$ cat config.mk
export PLATFORM = asap7
export DESIGN_NAME = core_fwd_hold_unit
export DESIGN_NICKNAME = d
export VERILOG_FILES = /design/src/rtl/core_fwd_pkg.sv /design/src/rtl/core_fwd_hold_port.sv /design/src/rtl/core_fwd_hold_unit.sv
export SDC_FILE = /design/constraint.sdc
export NUM_CORES = 1
export LEC_CHECK = 0
export BUFFER_PORTS_ARGS = -buffer_cell BUFx4_ASAP7_75t_R
export CORE_UTILIZATION = 48
export CORNER = TC
export DETAILED_ROUTE_END_ITERATION = 12
export HOLD_SLACK_MARGIN = 2.0
export PLACE_DENSITY = 0.81
export SYNTH_ARGS = -nofsm -noshare
export SYNTH_HDL_FRONTEND = slang
export SYNTH_SLANG_ARGS = --single-unit
$ cat constraint.sdc
# times in ps, capacitances in fF
create_clock -name clk -period 332 [get_ports clk]
set_clock_uncertainty 20 [all_clocks]
set_input_delay 33.2 -clock clk [delete_from_list [all_inputs] [get_ports clk]]
set_output_delay 33.2 -clock clk [all_outputs]
set_load 2 [all_outputs]
$ cat src/rtl/core_fwd_pkg.sv
// Shared types and widths for the operand-forwarding / hold logic.
package core_fwd_pkg;

    localparam int unsigned FWD_DATA_W    = 32;
    localparam int unsigned SRC_NUM_DEF   = 3;
    localparam int unsigned ISSUE_W_DEF   = 2;
    localparam int unsigned RPORT_NUM_DEF = 2;
    localparam int unsigned TAG_W_DEF     = 4;
    localparam int unsigned WAY_BITS      = $clog2(ISSUE_W_DEF);
    localparam int unsigned FWD_ID_W      = TAG_W_DEF - WAY_BITS;

    // One result-bus slot: producer id excludes the way bits of the tag.
    typedef struct packed {
        logic                  valid;
        logic [FWD_ID_W-1:0]   id;
        logic [FWD_DATA_W-1:0] data;
    } fwd_data_t;

endpackage

$ cat src/rtl/core_fwd_hold_port.sv
// One read port: tag match against all sources, priority select and hold register.
// CORE_FWD_CAPT_CNT_EN exposes the per-cycle capture pulse for the event counter.
module core_fwd_hold_port
    import core_fwd_pkg::*;
#(
    parameter int unsigned SRC_NUM = SRC_NUM_DEF,
    parameter int unsigned ISSUE_W = ISSUE_W_DEF,
    parameter int unsigned TAG_W   = TAG_W_DEF
) (
    input  logic                                 clk,
    input  logic                                 rst_n,
    input  fwd_data_t [SRC_NUM-1:0][ISSUE_W-1:0] fwd_bus_i,
    input  logic                                 stall_i,
    input  logic                                 flush_i,
    input  logic [TAG_W-1:0]                     r_id_i,
    input  logic                                 r_ready_i,
    input  logic [FWD_DATA_W-1:0]                r_d_i,
    output logic                                 r_ready_o,
    output logic [FWD_DATA_W-1:0]                r_d_o
`ifdef CORE_FWD_CAPT_CNT_EN
    ,
    output logic                                 capt_c
`endif
);

    localparam int unsigned PORT_WAY_BITS = $clog2(ISSUE_W);

    logic [PORT_WAY_BITS-1:0] w_way;
    logic                     w_hit;
    logic [FWD_DATA_W-1:0]    w_hit_d;
    logic                     w_capt;
    logic                     r_hold_v;
    logic [FWD_DATA_W-1:0]    r_hold_d;

    assign w_way = r_id_i[PORT_WAY_BITS-1:0];

    // Match all sources on the selected way; descending scan lets source 0 win.
    always_comb begin
        w_hit   = 1'b0;
        w_hit_d = '0;
        for (int s = SRC_NUM - 1; s >= 0; s--) begin
            if (fwd_bus_i[s][w_way].valid &&
                fwd_bus_i[s][w_way].id == r_id_i[TAG_W-1:PORT_WAY_BITS]) begin
                w_hit   = 1'b1;
                w_hit_d = fwd_bus_i[s][w_way].data;
            end
        end
    end

    // Operand select: register-file value, then held capture, then live forward.
    always_comb begin
        r_ready_o = 1'b0;
        r_d_o     = '0;
        if (r_ready_i) begin
            r_ready_o = 1'b1;
            r_d_o     = r_d_i;
        end else if (r_hold_v) begin
            r_ready_o = 1'b1;
            r_d_o     = r_hold_d;
        end else if (w_hit) begin
            r_ready_o = 1'b1;
            r_d_o     = w_hit_d;
        end
    end

    assign w_capt = stall_i && !flush_i && !r_ready_i && !r_hold_v && w_hit;

`ifdef CORE_FWD_CAPT_CNT_EN
    assign capt_c = w_capt;
`endif

    // Hold register: release (advance or flush) wins over a new capture.
    always_ff @(posedge clk or negedge rst_n) begin
        if (!rst_n) begin
            r_hold_v <= 1'b0;
            r_hold_d <= '0;
        end else if (!stall_i || flush_i) begin
            r_hold_v <= 1'b0;
        end else if (w_capt) begin
            r_hold_v <= 1'b1;
            r_hold_d <= w_hit_d;
        end
    end

endmodule

$ cat src/rtl/core_fwd_hold_unit.sv
// Operand-forwarding unit: RPORT_NUM independent hold ports plus stage-level ready flag.
// CORE_FWD_CAPT_CNT_EN enables the 32-bit capture event counter on capt_cnt_o.
module core_fwd_hold_unit
    import core_fwd_pkg::*;
#(
    parameter int unsigned SRC_NUM   = SRC_NUM_DEF,
    parameter int unsigned ISSUE_W   = ISSUE_W_DEF,
    parameter int unsigned RPORT_NUM = RPORT_NUM_DEF,
    parameter int unsigned TAG_W     = TAG_W_DEF
) (
    input  logic                                   clk,
    input  logic                                   rst_n,
    input  fwd_data_t [SRC_NUM-1:0][ISSUE_W-1:0]   fwd_bus_i,
    input  logic                                   stall_i,
    input  logic                                   flush_i,
    input  logic [RPORT_NUM-1:0][TAG_W-1:0]        r_id_i,
    input  logic [RPORT_NUM-1:0]                   r_ready_i,
    input  logic [RPORT_NUM-1:0][FWD_DATA_W-1:0]   r_d_i,
    output logic [RPORT_NUM-1:0][TAG_W-1:0]        r_id_o,
    output logic [RPORT_NUM-1:0]                   r_ready_o,
    output logic [RPORT_NUM-1:0][FWD_DATA_W-1:0]   r_d_o,
    output logic                                   all_ready_o,
    output logic [31:0]                            capt_cnt_o
);

`ifdef CORE_FWD_CAPT_CNT_EN
    logic [RPORT_NUM-1:0] w_capt;
    logic [31:0]          w_capt_sum;
    logic [31:0]          r_capt_cnt;
`endif

    assign r_id_o = r_id_i;

    // One hold port per read operand.
    for (genvar p = 0; p < RPORT_NUM; p++) begin : g_port
        core_fwd_hold_port #(
            .SRC_NUM (SRC_NUM),
            .ISSUE_W (ISSUE_W),
            .TAG_W   (TAG_W)
        ) u_port (
            .clk       (clk),
            .rst_n     (rst_n),
            .fwd_bus_i (fwd_bus_i),
            .stall_i   (stall_i),
            .flush_i   (flush_i),
            .r_id_i    (r_id_i[p]),
            .r_ready_i (r_ready_i[p]),
            .r_d_i     (r_d_i[p]),
            .r_ready_o (r_ready_o[p]),
            .r_d_o     (r_d_o[p])
`ifdef CORE_FWD_CAPT_CNT_EN
            ,
            .capt_c    (w_capt[p])
`endif
        );
    end

    assign all_ready_o = &r_ready_o;

`ifdef CORE_FWD_CAPT_CNT_EN
    // Number of ports capturing this cycle.
    always_comb begin
        w_capt_sum = '0;
        for (int p = 0; p < RPORT_NUM; p++) begin
            w_capt_sum = w_capt_sum + 32'(w_capt[p]);
        end
    end

    // Free-running capture event counter, wraps naturally at 2^32.
    always_ff @(posedge clk or negedge rst_n) begin
        if (!rst_n) begin
            r_capt_cnt <= '0;
        end else begin
            r_capt_cnt <= r_capt_cnt + w_capt_sum;
        end
    end

    assign capt_cnt_o = r_capt_cnt;
`else
    assign capt_cnt_o = 32'h0;
`endif

endmodule

==> results of run 1 <==
-- what timing repair did --
item | CTS | global route
setup buffers | 18 | 7
cloned | 16 | 5
hold endpoints to repair | 81 | 0
pin swaps | 79 | 45
gates resized for setup | 204 | 35
hold buffers | 20 | 0
setup endpoints to repair | 67 | 67
-- Yosys cell counts, drive strengths merged (2+ instances only) --
library cell / number
BUF: 162
DFFASRHQN: 66
AOI22: 32
OR2: 37
AND2: 176
AO21: 77
NAND2: 73
OR4: 4
XOR2: 2
AND3: 34
OR3: 99
AO31: 2
AOI21: 95
INV: 77
NOR2: 3
XNOR2: 17
OAI21: 69
OA21: 228
OA22: 32
OA211: 5
-- layout make-up --
class                      instances  area, sq um
timing repair inverter             1       0.0875
tap                              126         3.67
clock buffer                      14         1.88
multi-input combinational        989          101
timing repair buffer             499         57.0
sequential                        66         25.0
fill                            1531         95.2
inverter                          77         3.54
tie                               98         4.29
clock inverter                     2        0.160
-- flip-flops by register name (all words and copies together) (netlist names) --
| name | count |
|---|---|
| g_port.u_port.r_hold_d | 64 |
| g_port.u_port.r_hold_v | 2 |
-- kinds of logic (layout without fill, tap and decap cells) --
group / count (synthesis) / count (layout) / synth area share, %
XOR/XNOR: 19 / 19 / 2.16
AND/OR/NAND/NOR: 429 / 429 / 26.5
other: 2 / 98 / 0.0615
flip-flops: 66 / 66 / 17.6
buffers and inverters: 239 / 593 / 11.8
AO/OA/AOI/OAI: 541 / 541 / 41.9
-- how the worst max path moves through the flow --
stage	cells after the start	slack (ps)	startpoint	endpoint
after floorplan	10	-6	r_id_i[4]	r_d_o[32]
after global placement	10	-63	r_id_i[4]	r_d_o[61]
after detailed placement	10	-64	r_id_i[4]	r_d_o[58]
after CTS	10	-36	r_id_i[4]	r_d_o[61]
after global routing	10	-47	r_id_i[0]	r_d_o[13]
final	10	-54	r_id_i[0]	r_d_o[13]
-- metal layers --
layer	wire length [microns]	track usage, %	part of all wire, %	vias up
M2	1620	35.7	33	7483
M4	805	5.92	16	282
M1	-	-	-	5196
M6	0	0	0	0
M7	0	0	0	-
M3	2110	28.1	43	1358
M5	348	6.71	7.1	2
-- power breakdown --
group          internal, mW  total (mW)  switching, mW
clock network         0.109       0.201         0.0918
logic                 0.518       0.879          0.361
registers             0.411       0.498         0.0863
total                  1.04        1.58          0.539
-- worst register-to-register path, stage by stage, from the launching register on --
cell	delay, ps
DFFASRHQNx1	65
NAND2x1	53
OR2x2	39
AO31x2	32
BUFx6f	34
OA21x2	36
-- per-stage QoR --
stage / instance area [sq um] / std cells / TNS, ps / hold slack [ps]
after floorplan: 149 / 1392 / -145 / -7.96
after detailed placement: 182 / 1791 / -7161 / 49.4
after global routing: 197 / 1872 / -2456 / 2.05
after global placement: 182 / 1791 / -6895 / 48.7
after CTS: 195 / 1861 / -1712 / 2.15
final: 197 / 1872 / -2247 / 4.99
==> key figures, run 1 <==
Worst setup path
  – Critical Path Sink Type: primary output
  – CP arrival: around 330 ps
  – Critical path cell sequence: BUFx12f -> BUFx12f -> BUFx3 -> BUFx5 -> AND2x4 -> AO21x1 -> AND3x1 -> OA22x2 -> OA21x2 -> BUFx6f
  – Critical path peak fanout: 59
  – Critical path class: in2out
  – Data required, critical path: 279 ps
  – Top delay family on crit path: buffers and inverters
  – Reg2reg start: g_port[1].u_port.r_hold_v
  – Reg2Reg Depth: 5
  – Capturing point of the worst reg2reg path: g_port[1].u_port.r_hold_d[23]
  – CP Launch Type: primary input
  – CP peak stage delay: about 50 ps
  – Reg2Reg Setup Slack: 37 ps
  – Worst path most repeated cell: BUFx12f
  – Critical path's slowest cell: AND2x4
  – Critical path buffer and inverter count: 5

Yosys
  – Synth area leaders: DFFASRHQNx1 18%, OA21x2 16%, AND2x2 11%
  – Synth Cell Area: about 140 sq um
  – Yosys warning count: 1
  – Dominant synthesized flop cell: DFFASRHQNx1
  – Flops & latches, synth: between 60 and 70
  – Post-synth cell types: 33
  – Yosys top cell area share: between 15 and 20%
  – Syn Area/Cell: between 0.1 and 0.15 sq um
  – Yosys top cell by area: DFFASRHQNx1
  – Post-synth ARST share: 100%
  – Cells after Synth: 1296
  – Seq/Total Area, Yosys: around 18%

GRT
  – Gr ovfl total: 0
  – First-pass GRT wire length: between 7 and 8 mm
  – Largest net degree at the start of global routing: 61
  – Gr usage total: 15.5%
  – Vias in the first global route: 12.9k

Pwr
  – Power Dens Cells: 8010 mW/mm^2
  – Max VDD drop: around 2.8 mV
  – Leakage Power: 195 nW
  – Total power: 1.58 mW

Route
  – Vias: around 14k
  – Routed wire length: 4.88 mm
  – First drt pass iteration count: 4
  – Vias/cell: between 7 and 8
  – Drt wl/cell: 2.61 microns
  – Post-route ant nets: 0
  – DRC Markers: 0
  – Drt initial violations: around 270

Floorplan
  – Die area: approximately 370 sq um
  – Die H: 19.2 microns
  – IO Pins: roughly 400
  – DIE WIDTH: around 19 microns
  – Row count: between 60 and 70
  – Initial core utilization: approximately half
  – Core area: 292 sq um

Clocking
  – Root buf cell: BUFx4
  – CTS tree: done
  – CTS buffer count: 9
  – Clk Latency, worst-skew pair: 65 ps
  – CTS sink count: between 60 and 70
  – H-tree depth: 3
  – Clk slew on worst S/H paths: between 20 and 25 ps
  – Deepest clock path buffer count: 2

Min path
  – Hold wc startpoint: fwd_bus_i[48]
  – Worst hold path endpoint: g_port[1].u_port.r_hold_d[12]
  – Worst hold path depth: 4
  – Worst hold path type: in2reg

Cells and area
  – Diode count: 0
  – Layout area overhead: 38.4%
  – Most common cell after layout, fill and taps aside: BUFx4
  – Share of cells above drive strength 1: approximately three fifths
  – Final core occ: between 60% and 70%
  – Most frequent cells in the layout: 304 x BUFx4, 228 x OA21x2, 168 x AND2x2
  – Final #Nets: slightly above 2k

Timing
  – Slew Limit Fails: 0
  – Minimum clock period: 386 ps
  – Number of hold violations in the final report: 0
  – Fmax: 2590 MHz
  – Final setup violation count: 67
  – Tcrit/Tclk final: 116%
  – Unrepaired setup endpoints after global routing: yes
  – Slew @ Worst Pin: ~240 ps
  – Slew headroom: about 24%
  – Setup ws final: -53.9 ps

Placement
  – Pre-CTS setup slack: -63.9 ps
  – Port Buf Inserts: roughly 370
  – DP Wirelength: 3.55 mm
  – Routability cong.: 0.597

Run status
  – Failing checks: setup timing
  – Outcome: finished with violations

Run
  – Max-cap viol count: 0
No activity file was read; power rests on OpenSTA's default activity.
==> inputs of run 2 (changes only) <==
- SKIP_CTS_REPAIR_TIMING: default -> 1
==> key figures, run 2 (same netlist as run 1, synthesis figures left out) <==
Run status
  – Outcome: finished with violations
  – Failing checks: setup timing

Floorplan
  – Row count: 63
  – IO Pins: ~400
  – Initial core utilization: between 40% and 50%
  – DIE WIDTH: a little under 20 microns
  – Die H: around 19 microns
  – Core area: around 290 sq um
  – Die area: between 300 and 400 sq um

Worst setup path
  – Critical Path Sink Type: primary output
  – Critical path class: in2out
  – Reg2Reg Setup Slack: 36 ps
  – Data required, critical path: 279 ps
  – CP arrival: approximately 320 ps
  – Critical path peak fanout: 5
  – CP Launch Type: primary input

Route
  – First drt pass iteration count: 4
  – WL M2: 1.61 mm
  – M3 wire len: ~2.1 mm
  – WL M4: roughly 760 microns
  – Drt initial violations: 271
  – Routed wire length: just under 5 mm
  – Vias: between 10k and 15k
  – Vias/cell: around 7.6
  – Drt wl/cell: roughly 2.6 microns
  – Post-route ant nets: 0
  – DRC Markers: 0

Pwr
  – Max VDD drop: ~2.9 mV
  – Clk pwr share: between 10 and 15%
  – Net Sw Frac: between 30% and 40%
  – Power Dens Cells: around 8000 mW/mm^2
  – Power Internal: about 1.0 mW
  – Register share of total power: 31.8%
  – Switching power: roughly 0.53 mW
  – Leakage Power: roughly 190 nW
  – Total power: around 1.6 mW
  – Comb power frac: between 50% and 60%

Timing
  – Setup ws final: -44.1 ps
  – Final TNS setup: -2234 ps
  – Slew Limit Fails: 0
  – Fmax: around 2700 MHz
  – Hold_ws: around 4.0 ps
  – Slew @ Worst Pin: 216 ps
  – Slew headroom: 32.4%
  – Final setup violation count: 67
  – Tcrit/Tclk final: 113%
  – Number of hold violations in the final report: 0
  – Minimum clock period: 376 ps
  – Unrepaired setup endpoints after global routing: yes

Cells and area
  – Final #Nets: between 2k and 2.5k
  – Final Instance Count excl. Fillers: roughly 1.9k
  – Most frequent cells in the layout: 311 x BUFx4, 228 x OA21x2, 170 x AND2x2
  – Most common cell after layout, fill and taps aside: BUFx4
  – Largest Register: g_port.u_port.r_hold_d
  – Max reg flops: 64
  – Final instance area: a little under 200 sq um
  – Diode count: 0
  – Layout area overhead: 37.2%
  – Share of cells above drive strength 1: a little under 60%
  – Fill cell count: between 1.5k and 2k
  – Largest registers: g_port.u_port.r_hold_d x64, g_port.u_port.r_hold_v x2

GRT
  – Gr usage total: between 10 and 15%
  – First-pass GRT wire length: around 6.7 mm
  – Gr ovfl total: 0
  – Largest net degree at the start of global routing: 67
  – Vias in the first global route: 12.4k

Min path
  – Worst hold path type: in2reg

Clocking
  – Deepest clock path buffer count: 2
  – H-tree depth: 3
  – CTS buffer count: 9
  – Clk slew on worst S/H paths: 21 ps
  – Clk Latency, worst-skew pair: approximately 65 ps
  – CTS tree: done
  – CTS sink count: 66
  – Root buf cell: BUFx4

Run
  – Max-cap viol count: 0

Placement
  – Port Buf Inserts: 368
  – Routability cong.: around 0.6
  – Placed instance count: 1791
  – Cell Area, Placed: roughly 180 sq um
  – DP Wirelength: ~3.5 mm
-- run 2: cell types whose count changed in the layout (fill, tap and decap cells not counted), moves of 2 or more --
cell,before,now
BUFx4f,8,12
BUFx4,304,311
BUFx2,20,18
BUFx3,58,54
BUFx6f,100,86
AND2x4,8,6
AND2x2,168,170
-- run 2: final timing paths --
kind / startpoint / cells after the start / endpoint
worst min register to register: g_port[0].u_port.r_hold_d[1] / 2 / g_port[0].u_port.r_hold_d[1]
worst max register to register: g_port[1].u_port.r_hold_v / 5 / g_port[1].u_port.r_hold_d[23]
max in group asynchronous: rst_n / 5 / g_port[1].u_port.r_hold_d[28]
min in group asynchronous: rst_n / 4 / g_port[0].u_port.r_hold_d[7]
worst max-delay path: fwd_bus_i[70] / 13 / r_d_o[16]
worst min-delay path: fwd_bus_i[54] / 4 / g_port[1].u_port.r_hold_d[18]
-- run 2: power by group through the flow --
stage / Clock (mW) / Combinational, mW / Sequential, mW
2_1_floorplan: 0 / 0.601 / 0.493
3_3_place_gp: 0 / 0.793 / 0.502
3_5_place_dp: 0 / 0.803 / 0.503
4_1_cts: 0.201 / 0.805 / 0.497
5_1_grt: 0.209 / 0.902 / 0.503
6_report: 0.200 / 0.868 / 0.497
-- run 2: layout make-up --
class | instances | area, sq um | share of cell area [%]
Clock inverter | 2 | 0.160 | 0.0821
Clock buffer | 14 | 1.88 | 0.963
Timing Repair inverter | 1 | 0.0729 | 0.0373
Multi-Input combinational cell | 989 | 101 | 51.8
Timing Repair Buffer | 489 | 55.5 | 28.4
Tap cell | 126 | 3.67 | 1.88
Tie cell | 98 | 4.29 | 2.19
Sequential cell | 66 | 25.0 | 12.8
Inverter | 77 | 3.57 | 1.83
-- run 2: metrics by stage --
stage / setup WS, ps / utilization (%)
floorplan: -5.66 / -
global placement: -62.7 / 62.4
detailed placement: -63.9 / 62.4
CTS: -64.6 / 63.1
global route: -48.5 / 66.9
finish: -44.1 / 66.9
-- run 2: per-layer routing --
metal	share of wire (%)	global-route usage, %
M7	0.062	0
M6	0	0
M5	7.1	6.64
M4	16	5.33
M3	43	25.3
M2	33	33.8
-- run 2: worst max-delay path, cell delays in order --
cell,delay [ps]
BUFx4,23
BUFx3,20
INVx1,8
OA211x2,26
NOR2x1,11
OR4x2,55
BUFx12f,26
BUFx12f,20
BUFx12f,18
OAI21x1,7
OA22x2,26
OA21x2,25
BUFx6f,18
==> inputs of run 3 (changes only) <==
- CORE_ASPECT_RATIO: default -> 1.1
- RECOVER_POWER: default -> 25
- SLEW_MARGIN: default -> 30
==> key figures, run 3 (same netlist as run 1, synthesis figures left out) <==
Floorplan
  – Initial core utilization: ~49%
  – Core area: roughly 290 sq um
  – DIE WIDTH: ~18 microns
  – Die H: 20.1 microns
  – Die area: about 370 sq um
  – Row count: 66
  – IO Pins: around 400

Pwr
  – Clk pwr share: roughly an eighth
  – Power Internal: roughly 1 mW
  – Net Sw Frac: roughly 34%
  – Max VDD drop: just under 5 mV
  – Comb power frac: a little under three fifths
  – Register share of total power: about a third
  – Power Dens Cells: 7920 mW/mm^2
  – Switching power: 0.536 mW
  – Leakage Power: a little under 200 nW

Cells and area
  – Most common cell after layout, fill and taps aside: BUFx4
  – Largest registers: g_port.u_port.r_hold_d x64, g_port.u_port.r_hold_v x2
  – Max reg flops: 64
  – Share of cells above drive strength 1: 59.1%
  – Final core occ: between 60 and 70%
  – Fill cell count: between 1.5k and 2k
  – Largest Register: g_port.u_port.r_hold_d
  – Final #Nets: ~2k
  – Most frequent cells in the layout: 307 x BUFx4, 228 x OA21x2, 171 x AND2x2
  – Layout area overhead: 38.2%
  – Diode count: 0

Worst setup path
  – Crit path from: r_id_i[0]
  – Top delay family on crit path: compound AO/OA/AOI/OAI gates
  – Data required, critical path: between 200 and 300 ps
  – Critical Path Sink Type: primary output
  – Critical path class: in2out
  – Critical path buffer and inverter count: 4
  – CP Launch Type: primary input
  – Critical path cell sequence: BUFx12f -> AND2x4 -> AO21x1 -> XNOR2x2 -> OR4x2 -> BUFx6f -> BUFx12f -> OAI21x1 -> OA22x2 -> OA21x2 -> BUFx6f
  – CP peak stage delay: 65 ps
  – Critical path's slowest cell: OR4x2
  – Critical path peak fanout: 7
  – Reg2reg start: g_port[0].u_port.r_hold_v
  – CP arrival: roughly 320 ps

Clocking
  – CTS buffer count: 9
  – Clk Latency, worst-skew pair: 65 ps
  – H-tree depth: 3
  – Deepest clock path buffer count: 2
  – CTS tree: done
  – Root buf cell: BUFx4
  – Clk slew on worst S/H paths: around 20 ps
  – CTS sink count: 66

Placement
  – DP Wirelength: between 3 and 4 mm
  – Port Buf Inserts: ~370
  – Routability cong.: 0.663

Route
  – Vias/cell: approximately 7.5
  – Post-route ant nets: 0
  – Drt initial violations: 344
  – Routed wire length: around 4.9 mm
  – DRC Markers: 0
  – First drt pass iteration count: 4
  – Drt wl/cell: between 2 and 3 microns
  – Vias: roughly 14k

Timing
  – Tcrit/Tclk final: 113%
  – Final setup violation count: 95
  – Fmax: 2670 MHz
  – Slew @ Worst Pin: approximately 210 ps
  – Setup ws final: -42.2 ps
  – Number of hold violations in the final report: 0
  – Minimum clock period: 374 ps
  – Slew headroom: between 30% and 40%
  – Slew Limit Fails: 0
  – Hold_ws: about 6 ps
  – Unrepaired setup endpoints after global routing: yes

Run status
  – Failing checks: setup timing
  – Outcome: finished with violations

GRT
  – First-pass GRT wire length: 6.81 mm
  – Vias in the first global route: roughly 13k
  – Gr ovfl total: 0
  – Largest net degree at the start of global routing: 67
  – Gr usage total: 14.5%

Min path
  – Worst hold path type: in2reg
  – Hold wc startpoint: fwd_bus_i[38]

Run
  – Max-cap viol count: 0
run 3: cell types whose count changed in the layout (fill, tap and decap cells not counted), sizes merged:
cell	change
INV	-1
BUF	+26
run 3: power groups by stage:
stage          clock network, mW  logic, mW  registers (mW)
2_1_floorplan                  0      0.601           0.493
3_3_place_gp                   0      0.800           0.501
3_5_place_dp                   0      0.808           0.503
4_1_cts                    0.183      0.811           0.496
5_1_grt                    0.192      0.912           0.503
6_report                   0.182      0.879           0.497
run 3: final timing paths:
check                      depth (start not counted)  slack, ps                       endpoint
max in group asynchronous                          5        141   g_port[1].u_port.r_hold_d[4]
setup reg to reg                                   5         68  g_port[0].u_port.r_hold_d[21]
hold / removal                                     4          6   g_port[1].u_port.r_hold_d[2]
setup / recovery                                  11        -42                      r_d_o[12]
hold reg to reg                                    2         50  g_port[1].u_port.r_hold_d[26]
min in group asynchronous                          4         20  g_port[0].u_port.r_hold_d[19]
run 3: worst register-to-register path, delay by kind of cell, from the launching register on:
family	cells	stage delay, ps
compound gates	2	70
simple gates	2	53
flops	1	72
buf+inv	1	34
run 3: per-layer routing:
layer | vias up | wire [microns] | share of wire [%] | track usage [%]
M3 | 1355 | 2160 | 44 | 25.2
M6 | 4 | 1 | 0.020 | 0
M5 | 4 | 376 | 7.7 | 7.25
M4 | 288 | 725 | 15 | 6.00
M1 | 5227 | - | - | -
M7 | - | 9 | 0.18 | 0.196
M2 | 7414 | 1610 | 33 | 33.3
run 3: final cells by class:
class | instances | area (sq um) | share of cell area, %
Timing Repair inverter | 1 | 0.0875 | 0.0445
Tie cell | 98 | 4.29 | 2.18
Tap cell | 132 | 3.85 | 1.96
Clock inverter | 1 | 0.0729 | 0.0371
Sequential cell | 66 | 25.0 | 12.7
Multi-Input combinational cell | 989 | 101 | 51.4
Inverter | 77 | 3.54 | 1.80
Timing Repair Buffer | 515 | 57.0 | 29.0
Clock buffer | 14 | 1.72 | 0.874
run 3: through the flow:
stage	setup TNS (ps)	setup slack, ps	total power, mW	instances	area (sq um)
finish	-2461	-42.2	1.56	1893	197
global route	-2768	-46.9	1.61	1893	197
global placement	-7228	-66.3	1.30	1807	183
floorplan	-145	-5.66	1.09	1392	149
CTS	-4049	-68.9	1.49	1822	185
detailed placement	-7558	-68.3	1.31	1807	183
